The PDK used here is IHP SG13G2 with a modified .lib file: the timing, capacitance and power values were changed, while the .lef, .gds and wire RC files are unchanged. All results below are for the modified .lib, and differ from what the original PDK gives.

--- src/rtl/uart_tx_fifo_if.sv ---
// uart_tx_fifo_if: producer push/status signals and transmitter handshake of the tx byte FIFO
interface uart_tx_fifo_if #(
  parameter int AW = 4
);
  logic        wr_en;
  logic [7:0]  wr_data;
  logic        flush;
  logic        full;
  logic        empty;
  logic [AW:0] level;
  logic        overflow;
  logic        tx_busy;
  logic        tx_enable;
  logic [7:0]  tx_data;
  modport master (
    output wr_en, wr_data, flush, tx_busy,
    input  full, empty, level, overflow, tx_enable, tx_data
  );
  modport slave (
    input  wr_en, wr_data, flush, tx_busy,
    output full, empty, level, overflow, tx_enable, tx_data
  );
endinterface

--- src/rtl/uart_tx_fifo.sv ---
// uart_tx_fifo: byte FIFO pacing bytes into the UART transmitter, one tx_enable pulse per frame
module uart_tx_fifo #(
  parameter int DEPTH = 16,
  parameter int AW    = 4
) (
  input logic           clk,
  input logic           resetn,
  uart_tx_fifo_if.slave bus
);
  typedef enum logic [1:0] {IDLE, SEND, GAP} state_t;
  state_t        state;
  logic [7:0]    mem [DEPTH];
  logic [AW-1:0] wptr, rptr;
  logic [AW:0]   level;
  logic          overflow, full, empty, push, pop;
  assign full          = level == (AW+1)'(DEPTH);
  assign empty         = level == '0;
  assign bus.full      = full;
  assign bus.empty     = empty;
  assign bus.level     = level;
  assign bus.overflow  = overflow;
  // flush wins over both a push and a fresh pop in the same cycle
  assign push = bus.wr_en && !full && !bus.flush;
  assign pop  = state == IDLE && !empty && !bus.tx_busy && !bus.flush;
  always_ff @(posedge clk)
    if (push) mem[wptr] <= bus.wr_data;
  always_ff @(posedge clk or negedge resetn)
    if (!resetn) begin
      wptr     <= '0;
      rptr     <= '0;
      level    <= '0;
      overflow <= 1'b0;
    end else if (bus.flush) begin
      wptr     <= '0;
      rptr     <= '0;
      level    <= '0;
      overflow <= 1'b0;
    end else begin
      if (push) wptr <= wptr + 1'b1;
      if (pop) rptr <= rptr + 1'b1;
      level <= level + (AW+1)'(push) - (AW+1)'(pop);
      if (bus.wr_en && full) overflow <= 1'b1;
    end
  // GAP gives the transmitter one cycle to raise tx_busy before IDLE looks at it
  always_ff @(posedge clk or negedge resetn)
    if (!resetn) begin
      state         <= IDLE;
      bus.tx_enable <= 1'b0;
      bus.tx_data   <= 8'h00;
    end else begin
      case (state)
        IDLE: if (pop) begin
          state         <= SEND;
          bus.tx_enable <= 1'b1;
          bus.tx_data   <= mem[rptr];
        end
        SEND: begin
          state         <= GAP;
          bus.tx_enable <= 1'b0;
        end
        default: state <= IDLE;
      endcase
    end
endmodule

--- src/flat_wrapper.sv ---
// flat-port wrapper written by rule: the top's interface ports become plain ports
module uart_tx_fifo_flat 
#(
  parameter int DEPTH = 16,
  parameter int AW    = 4
)
  (clk, resetn, bus_wr_en, bus_wr_data, bus_flush, bus_tx_busy, bus_full, bus_empty, bus_level, bus_overflow, bus_tx_enable, bus_tx_data);
  uart_tx_fifo_if #(.AW(AW)) bus_i ();
  input logic clk;
  input logic resetn;
  input wire logic [$bits(bus_i.wr_en)-1:0] bus_wr_en;
  input wire logic [$bits(bus_i.wr_data)-1:0] bus_wr_data;
  input wire logic [$bits(bus_i.flush)-1:0] bus_flush;
  input wire logic [$bits(bus_i.tx_busy)-1:0] bus_tx_busy;
  output wire logic [$bits(bus_i.full)-1:0] bus_full;
  output wire logic [$bits(bus_i.empty)-1:0] bus_empty;
  output wire logic [$bits(bus_i.level)-1:0] bus_level;
  output wire logic [$bits(bus_i.overflow)-1:0] bus_overflow;
  output wire logic [$bits(bus_i.tx_enable)-1:0] bus_tx_enable;
  output wire logic [$bits(bus_i.tx_data)-1:0] bus_tx_data;
  assign bus_i.wr_en = bus_wr_en;
  assign bus_i.wr_data = bus_wr_data;
  assign bus_i.flush = bus_flush;
  assign bus_i.tx_busy = bus_tx_busy;
  assign bus_full = bus_i.full;
  assign bus_empty = bus_i.empty;
  assign bus_level = bus_i.level;
  assign bus_overflow = bus_i.overflow;
  assign bus_tx_enable = bus_i.tx_enable;
  assign bus_tx_data = bus_i.tx_data;
  uart_tx_fifo #(.DEPTH(DEPTH), .AW(AW)) u_core (.clk(clk), .resetn(resetn), .bus(bus_i));
endmodule
--- config.mk ---
export PLATFORM = ihp-sg13g2
export DESIGN_NAME = uart_tx_fifo_flat
export DESIGN_NICKNAME = d
export VERILOG_FILES = /design/src/rtl/uart_tx_fifo_if.sv /design/src/rtl/uart_tx_fifo.sv /design/src/flat_wrapper.sv
export SDC_FILE = /design/constraint.sdc
export NUM_CORES = 1
export LEC_CHECK = 0
export ABC_AREA = 1
export BUFFER_PORTS_ARGS = -buffer_cell sg13g2_buf_2
export CAP_MARGIN = 40
export CORE_MARGIN = 25
export CORE_UTILIZATION = 25
export DETAILED_ROUTE_END_ITERATION = 7
export GPL_ROUTABILITY_DRIVEN = 0
export LIB_FILES = /design/modified/sg13g2_stdcell_typ_1p20V_25C.lib
export SLEW_MARGIN = 15
export SYNTH_ARGS = -nofsm -noshare
export SYNTH_HDL_FRONTEND = slang
export SYNTH_SLANG_ARGS = --single-unit
--- constraint.sdc ---
create_clock -name clk -period 1.5 [get_ports clk]
set_input_delay 0.15 -clock clk [delete_from_list [all_inputs] [get_ports clk]]
set_output_delay 0.15 -clock clk [all_outputs]
set_load 0.02 [all_outputs]
--- ihp-sg13g2_excerpts/config.mk ---
# Excerpt of ihp-sg13g2/config.mk
# The design's config.mk overrides what is set with ?=.
export DONT_USE_CELLS += \
sg13g2_lgcp_1 \
sg13g2_sighold \
sg13g2_slgcp_1 \
sg13g2_dfrbp_2
export IO_PLACER_V ?= Metal2
export IO_PLACER_H ?= Metal3
export MIN_ROUTING_LAYER    ?= Metal2
export MAX_ROUTING_LAYER    ?= Metal5
--- ihp-sg13g2_excerpts/tech.lef ---
# Excerpt of ihp-sg13g2/lef/sg13g2_tech.lef
LAYER Metal2
  TYPE ROUTING ;
  DIRECTION VERTICAL ;
  PITCH 0.48 ;
  WIDTH 0.20 ;
END Metal2
LAYER Metal3
  TYPE ROUTING ;
  DIRECTION HORIZONTAL ;
  PITCH 0.42 ;
  WIDTH 0.20 ;
END Metal3
LAYER Metal4
  TYPE ROUTING ;
  DIRECTION VERTICAL ;
  PITCH 0.48 ;
  WIDTH 0.20 ;
END Metal4
LAYER Metal5
  TYPE ROUTING ;
  DIRECTION HORIZONTAL ;
  PITCH 0.42 ;
  WIDTH 0.20 ;
END Metal5
# Excerpt of ihp-sg13g2/lef/sg13g2_stdcell.lef
SITE CoreSite
  CLASS CORE ;
  SIZE 0.48 BY 3.78 ;
END CoreSite
--- ihp-sg13g2_excerpts/setRC.tcl ---
# Excerpt of ihp-sg13g2/setRC.tcl
# Resistance in kohm and capacitance in pF, per um of wire. Final timing uses extracted values instead.
set_layer_rc -layer Metal2 -resistance 2.53519E-03 -capacitance 1.69121E-04
set_layer_rc -layer Metal3 -resistance 1.54329E-03 -capacitance 1.82832E-04
set_layer_rc -layer Metal4 -resistance 6.31424E-04 -capacitance 1.66454E-04
set_layer_rc -layer Metal5 -resistance 6.84051E-04 -capacitance 8.57431E-05
set_wire_rc -signal -resistance 2.07259E-03 -capacitance 1.73072E-04
set_wire_rc -clock -resistance 2.48603E-03 -capacitance 1.44812E-04
--- ihp-sg13g2_excerpts/modified/cells.lib ---
/* modified .lib: these are not the original PDK's values */
/* Excerpt of the modified library that the flow read. It holds, for a selection of cell families,
   the type with the most total area after synthesis (run 1). Some cells of the worst setup path
   after layout (run 1) are included. Some of that path's arcs have their delay table, with only the
   index points near the path's slews and loads. Further tables are examples, with their first few
   index points only. Other cells, attributes and tables are omitted. */
/* /design/modified/sg13g2_stdcell_typ_1p20V_25C.lib (modified) */
library (sg13g2_stdcell_typ_1p20V_25C) {
  delay_model : table_lookup;
  capacitive_load_unit (1,pf);
  leakage_power_unit : "1pW";
  time_unit : "1ns";
  voltage_unit : "1V";
  nom_voltage : 1.2;
  power_lut_template (POWER_7x7ds1) {
    variable_1 : input_transition_time;
    variable_2 : total_output_net_capacitance;
  }
  lu_table_template (TIMING_DELAY_7x7ds1) {
    variable_1 : input_net_transition;
    variable_2 : total_output_net_capacitance;
  }
  power_lut_template (passive_POWER_7x1ds1) {
    variable_1 : input_transition_time;
  }
  cell (sg13g2_a21oi_1) {
    area : 9.072;
    cell_leakage_power : 196.9;
    pin (Y) {
      direction : "output";
      function : "!((A1*A2)+B1)";
      timing () {
        related_pin : "A1";
        timing_sense : negative_unate;
        timing_type : combinational;
        cell_rise (TIMING_DELAY_7x7ds1) {
          index_1 ("0.0186, 0.0966, 0.174");
          index_2 ("0.001, 0.0234");
          values ( \
            "0.0586378, 0.223379", \
            "0.0908097, 0.263952", \
            "0.108421, 0.298065" \
          );
        }
      }
    }
    pin (A1) {
      direction : "input";
      capacitance : 0.00271253;
    }
    pin (A2) {
      direction : "input";
      capacitance : 0.00274454;
    }
    pin (B1) {
      direction : "input";
      capacitance : 0.00259046;
    }
  }
  cell (sg13g2_buf_8) {
    area : 23.5872;
    cell_leakage_power : 637.275;
    pin (X) {
      direction : "output";
      function : "A";
      timing () {
        related_pin : "A";
        timing_sense : positive_unate;
        timing_type : combinational;
        cell_fall (TIMING_DELAY_7x7ds1) {
          index_1 ("0.174, 0.3294");
          index_2 ("0.001, 0.1872");
          values ( \
            "0.179909, 0.27915", \
            "0.231371, 0.33765" \
          );
        }
      }
    }
    pin (A) {
      direction : "input";
      capacitance : 0.00719526;
    }
  }
  cell (sg13g2_dfrbpq_1) {
    area : 48.9888;
    cell_leakage_power : 444.149;
    pin (Q) {
      direction : "output";
      function : "IQ";
      timing () {
        related_pin : "CLK";
        timing_sense : non_unate;
        timing_type : rising_edge;
        cell_rise (TIMING_DELAY_7x7ds1) {
          index_1 ("0.0186, 0.0966, 0.174");
          index_2 ("0.001, 0.0234, 0.039");
          values ( \
            "0.151623, 0.214909, 0.256926", \
            "0.188067, 0.251911, 0.29404", \
            "0.212965, 0.276693, 0.318811" \
          );
        }
      }
    }
    pin (CLK) {
      direction : "input";
      capacitance : 0.00293586;
      internal_power () {
        rise_power (passive_POWER_7x1ds1) {
          index_1 ("0.0186, 0.0966, 0.174");
          values ( \
            "0.0175644, 0.0169502, 0.0169922" \
          );
        }
      }
    }
    pin (D) {
      direction : "input";
      capacitance : 0.0015048;
    }
    pin (RESET_B) {
      direction : "input";
      capacitance : 0.00539186;
    }
    ff (IQ,IQN) {
      clear : "RESET_B'";
      clocked_on : "CLK";
      next_state : "D";
    }
  }
  cell (sg13g2_dlygate4sd3_1) {
    area : 16.3296;
    pin (X) {
      direction : "output";
      function : "A";
      timing () {
        related_pin : "A";
        timing_sense : positive_unate;
        timing_type : combinational;
        cell_fall (TIMING_DELAY_7x7ds1) {
          index_1 ("0.0186, 0.0966, 0.174");
          index_2 ("0.001, 0.0234");
          values ( \
            "0.516859, 0.629355", \
            "0.578988, 0.691449", \
            "0.631034, 0.743586" \
          );
        }
      }
    }
    pin (A) {
      direction : "input";
      capacitance : 0.00126147;
    }
  }
  cell (sg13g2_inv_1) {
    area : 5.4432;
    cell_leakage_power : 66.1534;
    pin (Y) {
      direction : "output";
      function : "!(A)";
    }
    pin (A) {
      direction : "input";
      capacitance : 0.00255203;
    }
  }
  cell (sg13g2_inv_8) {
    area : 18.144;
    pin (Y) {
      direction : "output";
      function : "!(A)";
      timing () {
        related_pin : "A";
        timing_sense : negative_unate;
        timing_type : combinational;
        cell_rise (TIMING_DELAY_7x7ds1) {
          index_1 ("0.0186, 0.0966, 0.174, 0.3294");
          index_2 ("0.001, 0.1872");
          values ( \
            "0.0218845, 0.113401", \
            "0.0402665, 0.1702", \
            "0.0490484, 0.215288", \
            "0.0591333, 0.284631" \
          );
        }
      }
    }
    pin (A) {
      direction : "input";
      capacitance : 0.0199811;
    }
  }
  cell (sg13g2_nand2_1) {
    area : 7.2576;
    cell_leakage_power : 105.619;
    pin (Y) {
      direction : "output";
      function : "!(A*B)";
      internal_power () {
        related_pin : "B";
        rise_power (POWER_7x7ds1) {
          index_1 ("0.0186, 0.0966");
          index_2 ("0.001, 0.0234, 0.039");
          values ( \
            "0.00197569, 0.00212513, 0.00210013", \
            "0.00182118, 0.00198725, 0.00199251" \
          );
        }
      }
    }
    pin (A) {
      direction : "input";
      capacitance : 0.00277049;
    }
    pin (B) {
      direction : "input";
      capacitance : 0.002859;
    }
  }
  cell (sg13g2_nand2_2) {
    area : 10.8864;
    pin (Y) {
      direction : "output";
      function : "!(A*B)";
      timing () {
        related_pin : "A";
        timing_sense : negative_unate;
        timing_type : combinational;
        cell_fall (TIMING_DELAY_7x7ds1) {
          index_1 ("0.0186, 0.0966, 0.174");
          index_2 ("0.001, 0.0468, 0.078");
          values ( \
            "0.0310901, 0.143905, 0.218383", \
            "0.0545039, 0.190271, 0.265654", \
            "0.0677145, 0.230544, 0.310551" \
          );
        }
      }
    }
    pin (A) {
      direction : "input";
      capacitance : 0.00536796;
    }
    pin (B) {
      direction : "input";
      capacitance : 0.0054846;
    }
  }
  cell (sg13g2_nand3_1) {
    area : 9.072;
    pin (Y) {
      direction : "output";
      function : "!(A*B*C)";
      timing () {
        related_pin : "B";
        timing_sense : negative_unate;
        timing_type : combinational;
        cell_fall (TIMING_DELAY_7x7ds1) {
          index_1 ("0.0186, 0.0966");
          index_2 ("0.001, 0.0234, 0.039, 0.0648");
          values ( \
            "0.0597126, 0.21128, 0.315441, 0.487658", \
            "0.088817, 0.249833, 0.354519, 0.526939" \
          );
        }
      }
    }
    pin (A) {
      direction : "input";
      capacitance : 0.00276458;
    }
    pin (B) {
      direction : "input";
      capacitance : 0.00288911;
    }
    pin (C) {
      direction : "input";
      capacitance : 0.00286;
    }
  }
  cell (sg13g2_nor2_1) {
    area : 7.2576;
    cell_leakage_power : 88.7281;
    pin (Y) {
      direction : "output";
      function : "!(A+B)";
    }
    pin (A) {
      direction : "input";
      capacitance : 0.00310149;
    }
    pin (B) {
      direction : "input";
      capacitance : 0.00297744;
    }
  }
  cell (sg13g2_nor2_2) {
    area : 10.8864;
    pin (Y) {
      direction : "output";
      function : "!(A+B)";
      timing () {
        related_pin : "A";
        timing_sense : negative_unate;
        timing_type : combinational;
        cell_rise (TIMING_DELAY_7x7ds1) {
          index_1 ("0.0186, 0.0966, 0.174");
          index_2 ("0.0234, 0.039");
          values ( \
            "0.123195, 0.17581", \
            "0.158802, 0.212339", \
            "0.186447, 0.243107" \
          );
        }
      }
    }
    pin (A) {
      direction : "input";
      capacitance : 0.00591939;
    }
    pin (B) {
      direction : "input";
      capacitance : 0.00571641;
    }
  }
  cell (sg13g2_o21ai_1) {
    area : 9.072;
    cell_leakage_power : 119.042;
    pin (Y) {
      direction : "output";
      function : "!((A1+A2)*B1)";
      timing () {
        related_pin : "A2";
        timing_sense : negative_unate;
        timing_type : combinational;
        cell_rise (TIMING_DELAY_7x7ds1) {
          index_1 ("0.0186, 0.0966, 0.174");
          index_2 ("0.001, 0.0234, 0.039");
          values ( \
            "0.057899, 0.2142, 0.320499", \
            "0.0870184, 0.249472, 0.356119", \
            "0.107457, 0.283927, 0.391007" \
          );
        }
      }
      internal_power () {
        related_pin : "B1";
        rise_power (POWER_7x7ds1) {
          index_1 ("0.0186, 0.0966");
          index_2 ("0.001, 0.0234, 0.039");
          values ( \
            "0.0024166, 0.00314943, 0.00313855", \
            "0.00219775, 0.00281263, 0.00286824" \
          );
        }
      }
    }
    pin (A1) {
      direction : "input";
      capacitance : 0.00310183;
    }
    pin (A2) {
      direction : "input";
      capacitance : 0.00307335;
    }
    pin (B1) {
      direction : "input";
      capacitance : 0.00295286;
    }
  }
  cell (sg13g2_or2_1) {
    area : 9.072;
    cell_leakage_power : 102.257;
    pin (X) {
      direction : "output";
      function : "(A+B)";
      timing () {
        related_pin : "A";
        timing_sense : positive_unate;
        timing_type : combinational;
        cell_rise (TIMING_DELAY_7x7ds1) {
          index_1 ("0.0186, 0.0966");
          index_2 ("0.001, 0.0234");
          values ( \
            "0.0512937, 0.11133", \
            "0.0851127, 0.145625" \
          );
        }
      }
    }
    pin (A) {
      direction : "input";
      capacitance : 0.00301187;
    }
    pin (B) {
      direction : "input";
      capacitance : 0.00280249;
    }
  }
  cell (sg13g2_tiehi) {
    area : 7.2576;
    cell_leakage_power : 52.8402;
    pin (L_HI) {
      direction : "output";
      function : "1";
    }
  }
  cell (sg13g2_xnor2_1) {
    area : 14.5152;
    cell_leakage_power : 243.459;
    pin (Y) {
      direction : "output";
      function : "!(A^B)";
      timing () {
        related_pin : "A";
        timing_sense : non_unate;
        timing_type : combinational;
        cell_rise (TIMING_DELAY_7x7ds1) {
          index_1 ("0.0186, 0.0966");
          index_2 ("0.001, 0.0234");
          values ( \
            "0.0511323, 0.17523", \
            "0.0770215, 0.205468" \
          );
        }
      }
    }
    pin (A) {
      direction : "input";
      capacitance : 0.00584666;
    }
    pin (B) {
      direction : "input";
      capacitance : 0.00529184;
    }
  }
}
Results with the modified .lib:
== Use of the excerpt's cells after synthesis (run 1) ==
Instances and area
  dfrbpq_1: count 153, area of all instances 7495.3 sq um
  o21ai_1: count 198, area of all instances 1796.3 sq um
  nand2_1: count 151, area of all instances 1095.9 sq um
  buf_8: count 18, area of all instances 424.6 sq um
  inv_1: count 64, area of all instances 348.4 sq um
  nor2_1: count 46, area of all instances 333.8 sq um
  a21oi_1: count 31, area of all instances 281.2 sq um
  nand3_1: count 29, area of all instances 263.1 sq um
  nand2_2: count 18, area of all instances 196.0 sq um
  nor2_2: count 8, area of all instances 87.1 sq um
  inv_8: count 2, area of all instances 36.3 sq um
  xnor2_1: count 2, area of all instances 29.0 sq um
  or2_1: count 1, area of all instances 9.1 sq um
  tiehi: count 1, area of all instances 7.3 sq um
  other types (12): count 92, area of all instances 874.4 sq um
  all cells: count 814, area of all instances 13277.6 sq um

== Worst setup path after layout (run 1), arc by arc ==
Extracted parasitics: loads include the wires, and delays are computed at the effective capacitance, not at the whole load.
Start of the path
  path kind: input-to-reg
  input arrival: 0.1500 ns
Arc by arc
  dlygate4sd3_1: timing arc A -> X, edges fall -> fall, wire delay to the input 0.0000 ns, slew at the input 0.0001 ns, fanout 1, load 0.0025 pF, arc delay 0.5097 ns
  buf_2: timing arc A -> X, edges fall -> fall, wire delay to the input 0.0000 ns, slew at the input 0.0513 ns, fanout 2, load 0.0258 pF, arc delay 0.1579 ns
  inv_8: timing arc A -> Y, edges fall -> rise, wire delay to the input 0.0004 ns, slew at the input 0.0746 ns, fanout 4, load 0.0174 pF, arc delay 0.0455 ns
  nand3_1: timing arc B -> Y, edges rise -> fall, wire delay to the input 0.0002 ns, slew at the input 0.0349 ns, fanout 2, load 0.0259 pF, arc delay 0.2359 ns
  inv_8: timing arc A -> Y, edges fall -> rise, wire delay to the input 0.0004 ns, slew at the input 0.2566 ns, fanout 3, load 0.0224 pF, arc delay 0.0770 ns
  nand2_2: timing arc A -> Y, edges rise -> fall, wire delay to the input 0.0004 ns, slew at the input 0.0691 ns, fanout 2, load 0.0203 pF, arc delay 0.0999 ns
  nor2_2: timing arc A -> Y, edges fall -> rise, wire delay to the input 0.0004 ns, slew at the input 0.0862 ns, fanout 4, load 0.0287 pF, arc delay 0.1720 ns
  nand2_2: timing arc A -> Y, edges rise -> fall, wire delay to the input 0.0004 ns, slew at the input 0.1601 ns, fanout 4, load 0.0350 pF, arc delay 0.1818 ns
  buf_8: timing arc A -> X, edges fall -> fall, wire delay to the input 0.0007 ns, slew at the input 0.1926 ns, fanout 6, load 0.0267 pF, arc delay 0.1998 ns
  o21ai_1: timing arc A2 -> Y, edges fall -> rise, wire delay to the input 0.0005 ns, slew at the input 0.0462 ns, fanout 1, load 0.0058 pF, arc delay 0.1025 ns
At the end point
  arrival time: 1.9354 ns
  data required time: 1.9040 ns
  setup slack: -0.0314 ns

Results with the modified .lib:
==> flow_metrics.tcl, run 1 <==
set metrics [dict create \
    status "finished, violations left" \
    violations "max-fanout violations, negative setup slack" \
    n_antenna_cell 0 \
    grtUsageTotal_pct 4.726 \
    critPathMaxFanout 6 \
    cts_sinks 153 \
    clockBufferDepth 3 \
    startpoint "bus_flush" \
    dr.pass1.iters 4 \
    maxSlewViolCount 0 \
    grt_overflow 0 \
    ant_nets 0 \
    via_per_inst 5.638 \
    io_buffers 29 \
    end_kind "flip-flop" \
    nets 1133 \
    vias 6343 \
    layout_commonest_cell "o21ai_1" \
    finalClockSkew_ns 0.008069 \
    synth_warnings 1 \
    worstSetupStartpointType "input port" \
    tritoncts "built" \
    tightest_slew_ns 0.4091 \
    syn_inst 814 \
    holdPathEnd "u_core.mem[4][1]" \
    wire_per_inst_microns 25.08 \
    syn_area_sq_um 13280 \
    syn_to_final_growth_pct 28.15 \
    finalCritPeriodShare_pct 102.1 \
    dieHeight_microns 280.5 \
    max_slew_margin_pct 83.69 \
    htreeDepth 5 \
    r2r_slack_ns -0.01 \
    cp_data_arrival_time_ns 1.94 \
    power_mw 19.90 \
    drc_errors 0 \
    setup_viol 12 \
    root_buffer "buf_8" \
    clock.fmax_ghz 0.6530 \
    hold_ws_ns 0.01535 \
    peakVddDrop_v 0.03943 \
    final_cell_mix "o21ai_1 (198), dfrbpq_1 (147), nand2_1 (145)" \
    die_x_microns 280.5 \
    reg2reg_from "u_core.bus.level[4]" \
    insertion_delay_ns 0.54 \
    timing.rr.end "u_core.bus.level[2]" \
    crit_required_ns 1.90 \
    synth_cell_types 26 \
    cts_made_buffers 49 \
    cellPowerDensity_nw_per_um2 1170 \
    final_layout_size_suffix_gt1_share_pct 18.49 \
    worstRegToRegCells 11 \
    hp-start "bus_wr_data[1]" \
    first_global_vias 6226 \
    drv_cap 0 \
    final_area_sq_um 17020 \
    core_region_area_sq_um 52150 \
    die_area_sq_um 78660 \
    drt_wl_total_microns 28220 \
    grt_max_degree 17 \
    crit_type "input port to flip-flop" \
    rows 60 \
    rsz0062_at_grt "yes" \
    place_area_sq_um 14770 \
    synth-seq-cells 153 \
    holdPathStages 3 \
    final_hold_viol_count 0 \
    hold_class "input port to flip-flop" \
    grt_pass1_wl_microns 42450 \
    leakage_nw 2095 \
    ys_seq_area_share_pct 56.45 \
    n_tap_cell 0 \
    start_util_pct 25.46 \
    drt_iter0_markers 309 \
    antenna_found_initial 0 \
    setup_ws_ns -0.03141 \
    ioPinCount 30 \
    dp_hpwl_microns 21180 \
    syn_avg_cell_area_sq_um 16.31 \
    clkTransAtPathRegs_ns 0.04 \
    drv_fanout 1 \
    layout_min_cycle_time_ns 1.531 \
]
[sequential cells by signal (all words and copies together), names as in the netlist]
signal                flops
u_core.state              2
u_core.bus.tx_data        8
u_core.bus.overflow       1
u_core.mem              128
u_core.rptr               4
u_core.wptr               4
u_core.bus.level          5
u_core.bus.tx_enable      1
[power by group]
part           switching [mW]  internal [mW]  total, mW
Sequential              0.168           9.80       9.97
Clock                    1.37           6.24       7.62
Combinational            1.16           1.16       2.32
[synth_stat cells, drive strengths merged]
| library cell | n | area [sq um] |
|---|---|---|
| a21oi | 31 | 281.2 |
| tiehi | 1 | 7.258 |
| inv | 69 | 406.4 |
| nor2 | 54 | 420.9 |
| dfrbpq | 153 | 7495 |
| a22oi | 5 | 54.24 |
| a21o | 1 | 12.70 |
| xnor2 | 2 | 29.03 |
| nand3 | 29 | 263.1 |
| nand2 | 169 | 1292 |
| nor2b | 4 | 36.29 |
| nor4 | 11 | 119.8 |
| o21ai | 198 | 1796 |
| nand2b | 23 | 219.5 |
| nand4 | 5 | 54.43 |
| nor3 | 10 | 90.72 |
| buf | 48 | 689.5 |
| or2 | 1 | 9.072 |
[worst max-delay path by stage]
stage	end	slack (ns)
after floorplan	u_core.mem[7][7]	0.13
after global placement	u_core.mem[10][3]	-0.002
after detailed placement	u_core.mem[10][3]	-0.02
after CTS	u_core.mem[10][3]	-0.0006
after global routing	u_core.bus.level[2]	-0.12
final	u_core.mem[9][0]	-0.03
[kinds of logic (layout without fill, tap and decap cells)]
logic type | Yosys count | after routing | share of synthesized area [%]
AOI/OAI and AO/OA | 235 | 235 | 16.15
xor gates and xnor gates | 2 | 2 | 0.2186
buffers and inverters | 117 | 301 | 8.254
DFF | 153 | 153 | 56.45
other | 1 | 128 | 0.05466
and+or+nand+nor | 306 | 306 | 18.87
[critical path, stage by stage]
cell and delay [ns]:
dlygate4sd3_1 0.51, buf_2 0.16, inv_8 0.05, nand3_1 0.24
inv_8 0.08, nand2_2 0.10, nor2_2 0.17, nand2_2 0.18
buf_8 0.20, o21ai_1 0.10
[final cells by class]
cell class | instances | area (sq um)
fill | 3430 | 35130
sequential | 153 | 7506
multi-input combinational | 543 | 4739
timing repair buffer | 176 | 1816
clock buffer | 56 | 1606
tie | 128 | 929.0
inverter | 69 | 419.1
[per-stage QoR]
stage | setup slack (ns) | util, % | cells | TNS, ns
4_1_cts | -0.0005593 | 31.67 | 1111 | -0.0005593
5_1_grt | -0.1192 | 32.63 | 1125 | -1.695
2_1_floorplan | 0.1289 | - | 941 | 0
3_5_place_dp | -0.02233 | 28.33 | 1048 | -0.02233
6_report | -0.03141 | 32.63 | 1125 | -0.1431
3_3_place_gp | -0.002296 | 28.33 | 1048 | -0.002296
[per-layer routing]
metal | track usage [%] | wire, microns
Metal5 | 0 | 0
Metal4 | 0 | 926
Metal3 | 7.854 | 12840
Metal2 | 11.39 | 14450
[repair_timing]
| item | in CTS | in global routing |
|---|---|---|
| hold buffers | 6 | 0 |
| pin swaps | 3 | 16 |
| resized for setup | 6 | 81 |
| setup buffers | 1 | 14 |
| endpoints found under the hold margin | 13 | 0 |
| cloned | 0 | 0 |
| setup endpoints to repair | 3 | 131 |
Note: power is estimated with default switching activity, not from simulation.
==> run 2: changes to the inputs <==
Settings changed: CORE_UTILIZATION 25 to 30.
Results with the modified .lib:
==> run 2 against run 1 <==
  * The flow still finishes with violations (max-fanout violations, negative setup slack)
  * Sequential cell count unchanged
  * Via count down 1.5%
  * Setup slack better by 0.00067 ns
  * Fmax about the same
  * Cell count up 0.18%
  * Critical endpoint is now u_core.mem[2][6]
  * Largest cell class unchanged
==> flow_metrics.tcl, run 2 (same netlist as run 1, synthesis figures left out) <==
set metrics [dict create \
    status "finished, violations left" \
    violations "max-fanout violations, negative setup slack" \
    tritoncts "built" \
    root_buffer "buf_8" \
    grt_overflow 0 \
    final_cell_mix "o21ai_1 (198), dfrbpq_1 (151), nand2_1 (141)" \
    syn_to_final_growth_pct 29.16 \
    drv_cap 0 \
    worstSetupStartpointType "flip-flop" \
    max_slew_margin_pct 85.16 \
    cp_slowest_stage_delay_ns 0.26 \
    regMostFlops "u_core.mem" \
    final_util_pct 39.33 \
    crit_chain "nor2_2 -> nand3_1 -> nand3_1 -> inv_8 -> nand2b_2 -> nor2_2 -> nand2_2 -> buf_8 -> o21ai_1" \
    grt_max_degree 17 \
    start_util_pct 30.45 \
    final-instance-count-excl-fill 1127 \
    n_antenna_cell 0 \
    reg.largest.list "u_core.mem x128, u_core.bus.tx_data x8, u_core.bus.level x5" \
    startpoint "u_core.bus.level[3]" \
    largest_reg_flops 128 \
    clock.fmax_ghz 0.6533 \
    leakage_nw 1614 \
    core_region_area_sq_um 43610 \
    die_x_microns 260.4 \
    final_layout_size_suffix_gt1_share_pct 17.57 \
    path_depth 9 \
    finalCritPeriodShare_pct 102.0 \
    critPathMaxFanout 6 \
    cellPowerDensity_nw_per_um2 1153 \
    r2r_slack_ns -0.03 \
    die_area_sq_um 67800 \
    tightest_slew_ns 0.3720 \
    rsz0062_at_grt "yes" \
    cp_slowest_cell "nand3_1" \
    via_per_inst 5.547 \
    place_inst 1041 \
    nets 1135 \
    place_area_sq_um 14710 \
    dr.pass1.iters 5 \
    end_kind "flip-flop" \
    timing.rr.end "u_core.mem[2][6]" \
    setup_ws_ns -0.03073 \
    vias 6251 \
    clockBufferDepth 3 \
    first_global_vias 6320 \
    layout_commonest_cell "o21ai_1" \
    io_buffers 29 \
    setup_viol 10 \
    final_hold_viol_count 0 \
    place_worst_setup_slack_ns -0.06408 \
    layout_min_cycle_time_ns 1.531 \
    hold_ws_ns 0.08385 \
    antenna_found_initial 0 \
    dp_hpwl_microns 20710 \
    cts_made_buffers 49 \
    maxSlewViolCount 0 \
    hold_class "input port to flip-flop" \
    finalClockSkew_ns 0.007813 \
    peakVddDrop_v 0.04819 \
    reg2reg_from "u_core.bus.level[3]" \
    cts_sinks 153 \
    metal2_length_microns 14180 \
    crit_type "flip-flop to flip-flop" \
    drt_wl_total_microns 27590 \
    htreeDepth 5 \
    grt_pass1_wl_microns 42390 \
    rows 55 \
    worstRegToRegCells 9 \
    drc_errors 0 \
    insertion_delay_ns 0.54 \
    cp_data_arrival_time_ns 1.94 \
    routed-wl-metal4_microns 687 \
    n_tap_cell 0 \
    final_area_sq_um 17150 \
    cp-endpoint "u_core.mem[2][6]" \
    wl_metal3_microns 12720 \
    crit_required_ns 1.91 \
    cpLargestDelayFamily "simple AND/OR/NAND/NOR gates" \
    wire_per_inst_microns 24.48 \
    crit_buf_inv 2 \
    grtUsageTotal_pct 5.374 \
    ant_nets 0 \
    ioPinCount 30 \
    clkTransAtPathRegs_ns 0.04 \
    dieHeight_microns 260.4 \
    drv_fanout 1 \
    drt_iter0_markers 318 \
]
[run 2: how the worst min path moves through the flow]
stage,to,start,cells past startpoint
detailed placement,u_core.state[1],u_core.state[1],1
floorplan,u_core.bus.level[0],resetn,0
finish,u_core.bus.tx_enable,bus_tx_busy,5
global route,u_core.bus.level[0],bus_tx_busy,5
CTS,u_core.bus.level[0],bus_tx_busy,5
global placement,u_core.state[1],u_core.state[1],1
[run 2: layer usage]
metal / part of all wire, % / GRT usage, %
Metal5: 0 / 0
Metal2: 51 / 12.59
Metal3: 46 / 9.215
Metal4: 2.5 / 0
[run 2: report_power, final]
group | internal [mW] | total [mW] | switching [mW]
clock network | 6.24 | 7.59 | 1.35
registers | 9.79 | 9.97 | 0.177
logic | 1.10 | 2.21 | 1.12
[run 2: worst reg2reg max path, delay by kind of cell (launching register included)]
family | cells | stage delay [ns]
buf+inv | 2 | 0.29
flops | 1 | 0.19
compound gates | 1 | 0.10
simple gates | 6 | 0.82
[run 2: what timing repair did]
item,4_1_cts,5_1_grt
endpoints found under the setup margin,8,103
setup buffers,1,19
endpoints found under the hold margin,23,0
hold buffers,10,0
gates resized for setup,4,83
pin swaps,2,7
[run 2: cell type report]
type                    instances  area [sq um]
fillers                      2702         26460
flip-flops and latches        153          7499
multi-input cells             543          4754
repair buffers                178          1949
clock buffers                  56          1606
tie cells                     128         929.0
inverters                      69         413.7
[run 2: metrics by stage]
step,power (mW),setup TNS [ns]
2_1_floorplan,11.29,0
3_3_place_gp,12.02,-0.05004
3_5_place_dp,12.07,-0.1527
4_1_cts,19.70,0
5_1_grt,20.29,-2.387
6_report,19.77,-0.1996
==> run 3: changes to the inputs <==
Settings changed: MAX_ROUTING_LAYER set to Metal4.
Results with the modified .lib:
==> run 3 against run 2 <==
  * The flow still finishes with violations (max-fanout violations, negative setup slack)
  * Clock skew increased by 0.00062 ns
  * Cell count up 0.27%
  * Global-route usage increased by 2.0 points
  * Utilization up 0.37 points
  * Register-to-register slack hardly changed
  * Cell area up 0.95%
  * Setup slack improved by 0.0029 ns
  * Critical path type unchanged
  * Highest routed layer unchanged
==> flow_metrics.tcl, run 3 (same netlist as run 1, synthesis figures left out) <==
set metrics [dict create \
    end_kind "flip-flop" \
    n_antenna_cell 0 \
    grt_max_degree 17 \
    core_region_area_sq_um 43610 \
    violations "max-fanout violations, negative setup slack" \
    vias 6279 \
    cts_made_buffers 49 \
    status "finished, violations left" \
    drc_errors 0 \
    clockBufferDepth 3 \
    final_hold_viol_count 0 \
    root_buffer "buf_8" \
    wire_per_inst_microns 24.54 \
    grt_overflow 0 \
    dieHeight_microns 260.4 \
    grtUsageTotal_pct 7.414 \
    io_buffers 29 \
    die_x_microns 260.4 \
    final_area_sq_um 17310 \
    start_util_pct 30.45 \
    tightest_slew_ns 0.3696 \
    leakage_nw 1607 \
    layout_min_cycle_time_ns 1.528 \
    place_worst_setup_slack_ns -0.06408 \
    worstSetupStartpointType "flip-flop" \
    nets 1138 \
    register_area_sq_um 7503 \
    setup_viol 9 \
    grt_pass1_wl_microns 42490 \
    cts_sinks 153 \
    ant_nets 0 \
    cp_data_arrival_time_ns 1.93 \
    crit_required_ns 1.91 \
    first_global_vias 6363 \
    antenna_found_initial 0 \
    dp_hpwl_microns 20710 \
    final_cell_mix "o21ai_1 (198), dfrbpq_1 (149), nand2_1 (129)" \
    layout_commonest_cell "o21ai_1" \
    final-instance-count-excl-fill 1130 \
    multi_input_area_sq_um 4826 \
    insertion_delay_ns 0.54 \
    largest_reg_flops 128 \
    regMostFlops "u_core.mem" \
    rsz0062_at_grt "yes" \
    rows 55 \
    drv_cap 0 \
    cellPowerDensity_nw_per_um2 1147 \
    finalClockSkew_ns 0.008434 \
    hold_ws_ns 0.07426 \
    nFillCells 2693 \
    place_area_sq_um 14710 \
    via_per_inst 5.557 \
    clock.fmax_ghz 0.6545 \
    place_inst 1041 \
    timing.setup.tns_ns -0.1618 \
    drv_fanout 1 \
    htreeDepth 5 \
    power_mw 19.86 \
    tritoncts "built" \
    clkTransAtPathRegs_ns 0.04 \
    maxSlewViolCount 0 \
    drt_wl_total_microns 27730 \
    critPathMaxFanout 6 \
    finalCritPeriodShare_pct 101.9 \
    ioPinCount 30 \
    setup_ws_ns -0.02781 \
    crit_type "flip-flop to flip-flop" \
    die_area_sq_um 67800 \
    dr.pass1.iters 5 \
    final_util_pct 39.70 \
    hold_class "input port to flip-flop" \
    max_slew_margin_pct 85.26 \
    reg.largest.list "u_core.mem x128, u_core.bus.tx_data x8, u_core.bus.level x5" \
    peakVddDrop_v 0.04921 \
    syn_to_final_growth_pct 30.39 \
    n_tap_cell 0 \
    final_layout_size_suffix_gt1_share_pct 18.94 \
    drt_iter0_markers 405 \
]
run 3: changes by cell type in the layout (fill, tap and decap cells not counted), sizes merged:
cell and delta:
buf +3
run 3: cell type report:
| cell class | count | share of cell area, % |
|---|---|---|
| inverter | 69 | 2.389 |
| clock buffer | 56 | 9.275 |
| timing repair buffer | 181 | 11.76 |
| sequential | 153 | 43.33 |
| tie | 128 | 5.366 |
| multi-input combinational | 543 | 27.88 |
run 3: worst max-delay path, cell delays in order (launching register included):
cell,delay (ns)
dfrbpq_2,0.19
nor2_2,0.05
nand3_1,0.06
nand3_1,0.25
inv_8,0.08
nand2b_2,0.08
nor2_2,0.15
nand2_2,0.22
buf_8,0.21
o21ai_1,0.10
run 3: final timing paths:
check,startpoint,endpoint,slack [ns],cells past startpoint
max in group asynchronous,resetn,u_core.bus.tx_data[0],0.60,3
min reg2reg,u_core.state[1],u_core.state[1],0.27,1
min in group asynchronous,resetn,u_core.wptr[2],0.44,2
min,bus_tx_busy,u_core.bus.tx_enable,0.07,5
max,u_core.bus.level[1],u_core.mem[2][6],-0.03,9
max reg2reg,u_core.bus.level[1],u_core.mem[2][6],-0.03,9
run 3: what timing repair did:
action                                  4_1_cts  5_1_grt
hold endpoints to repair                     23        0
endpoints found under the setup margin        8      127
pin swaps                                     2        8
hold buffers                                 10        0
setup buffers                                 1       22
gates resized for setup                       4      106
run 3: routing by layer:
layer   track usage, %  vias up  wire, microns
Metal5               -        -              0
Metal3           9.245      128          12760
Metal4               0        0            816
Metal1               -     3322              -
Metal2           12.51     2829          14160
run 3: report_power, final:
part | switching (mW) | internal [mW] | total, mW
logic | 1.14 | 1.16 | 2.30
registers | 0.180 | 9.80 | 9.98
clock network | 1.34 | 6.24 | 7.58
total | 2.66 | 17.2 | 19.9
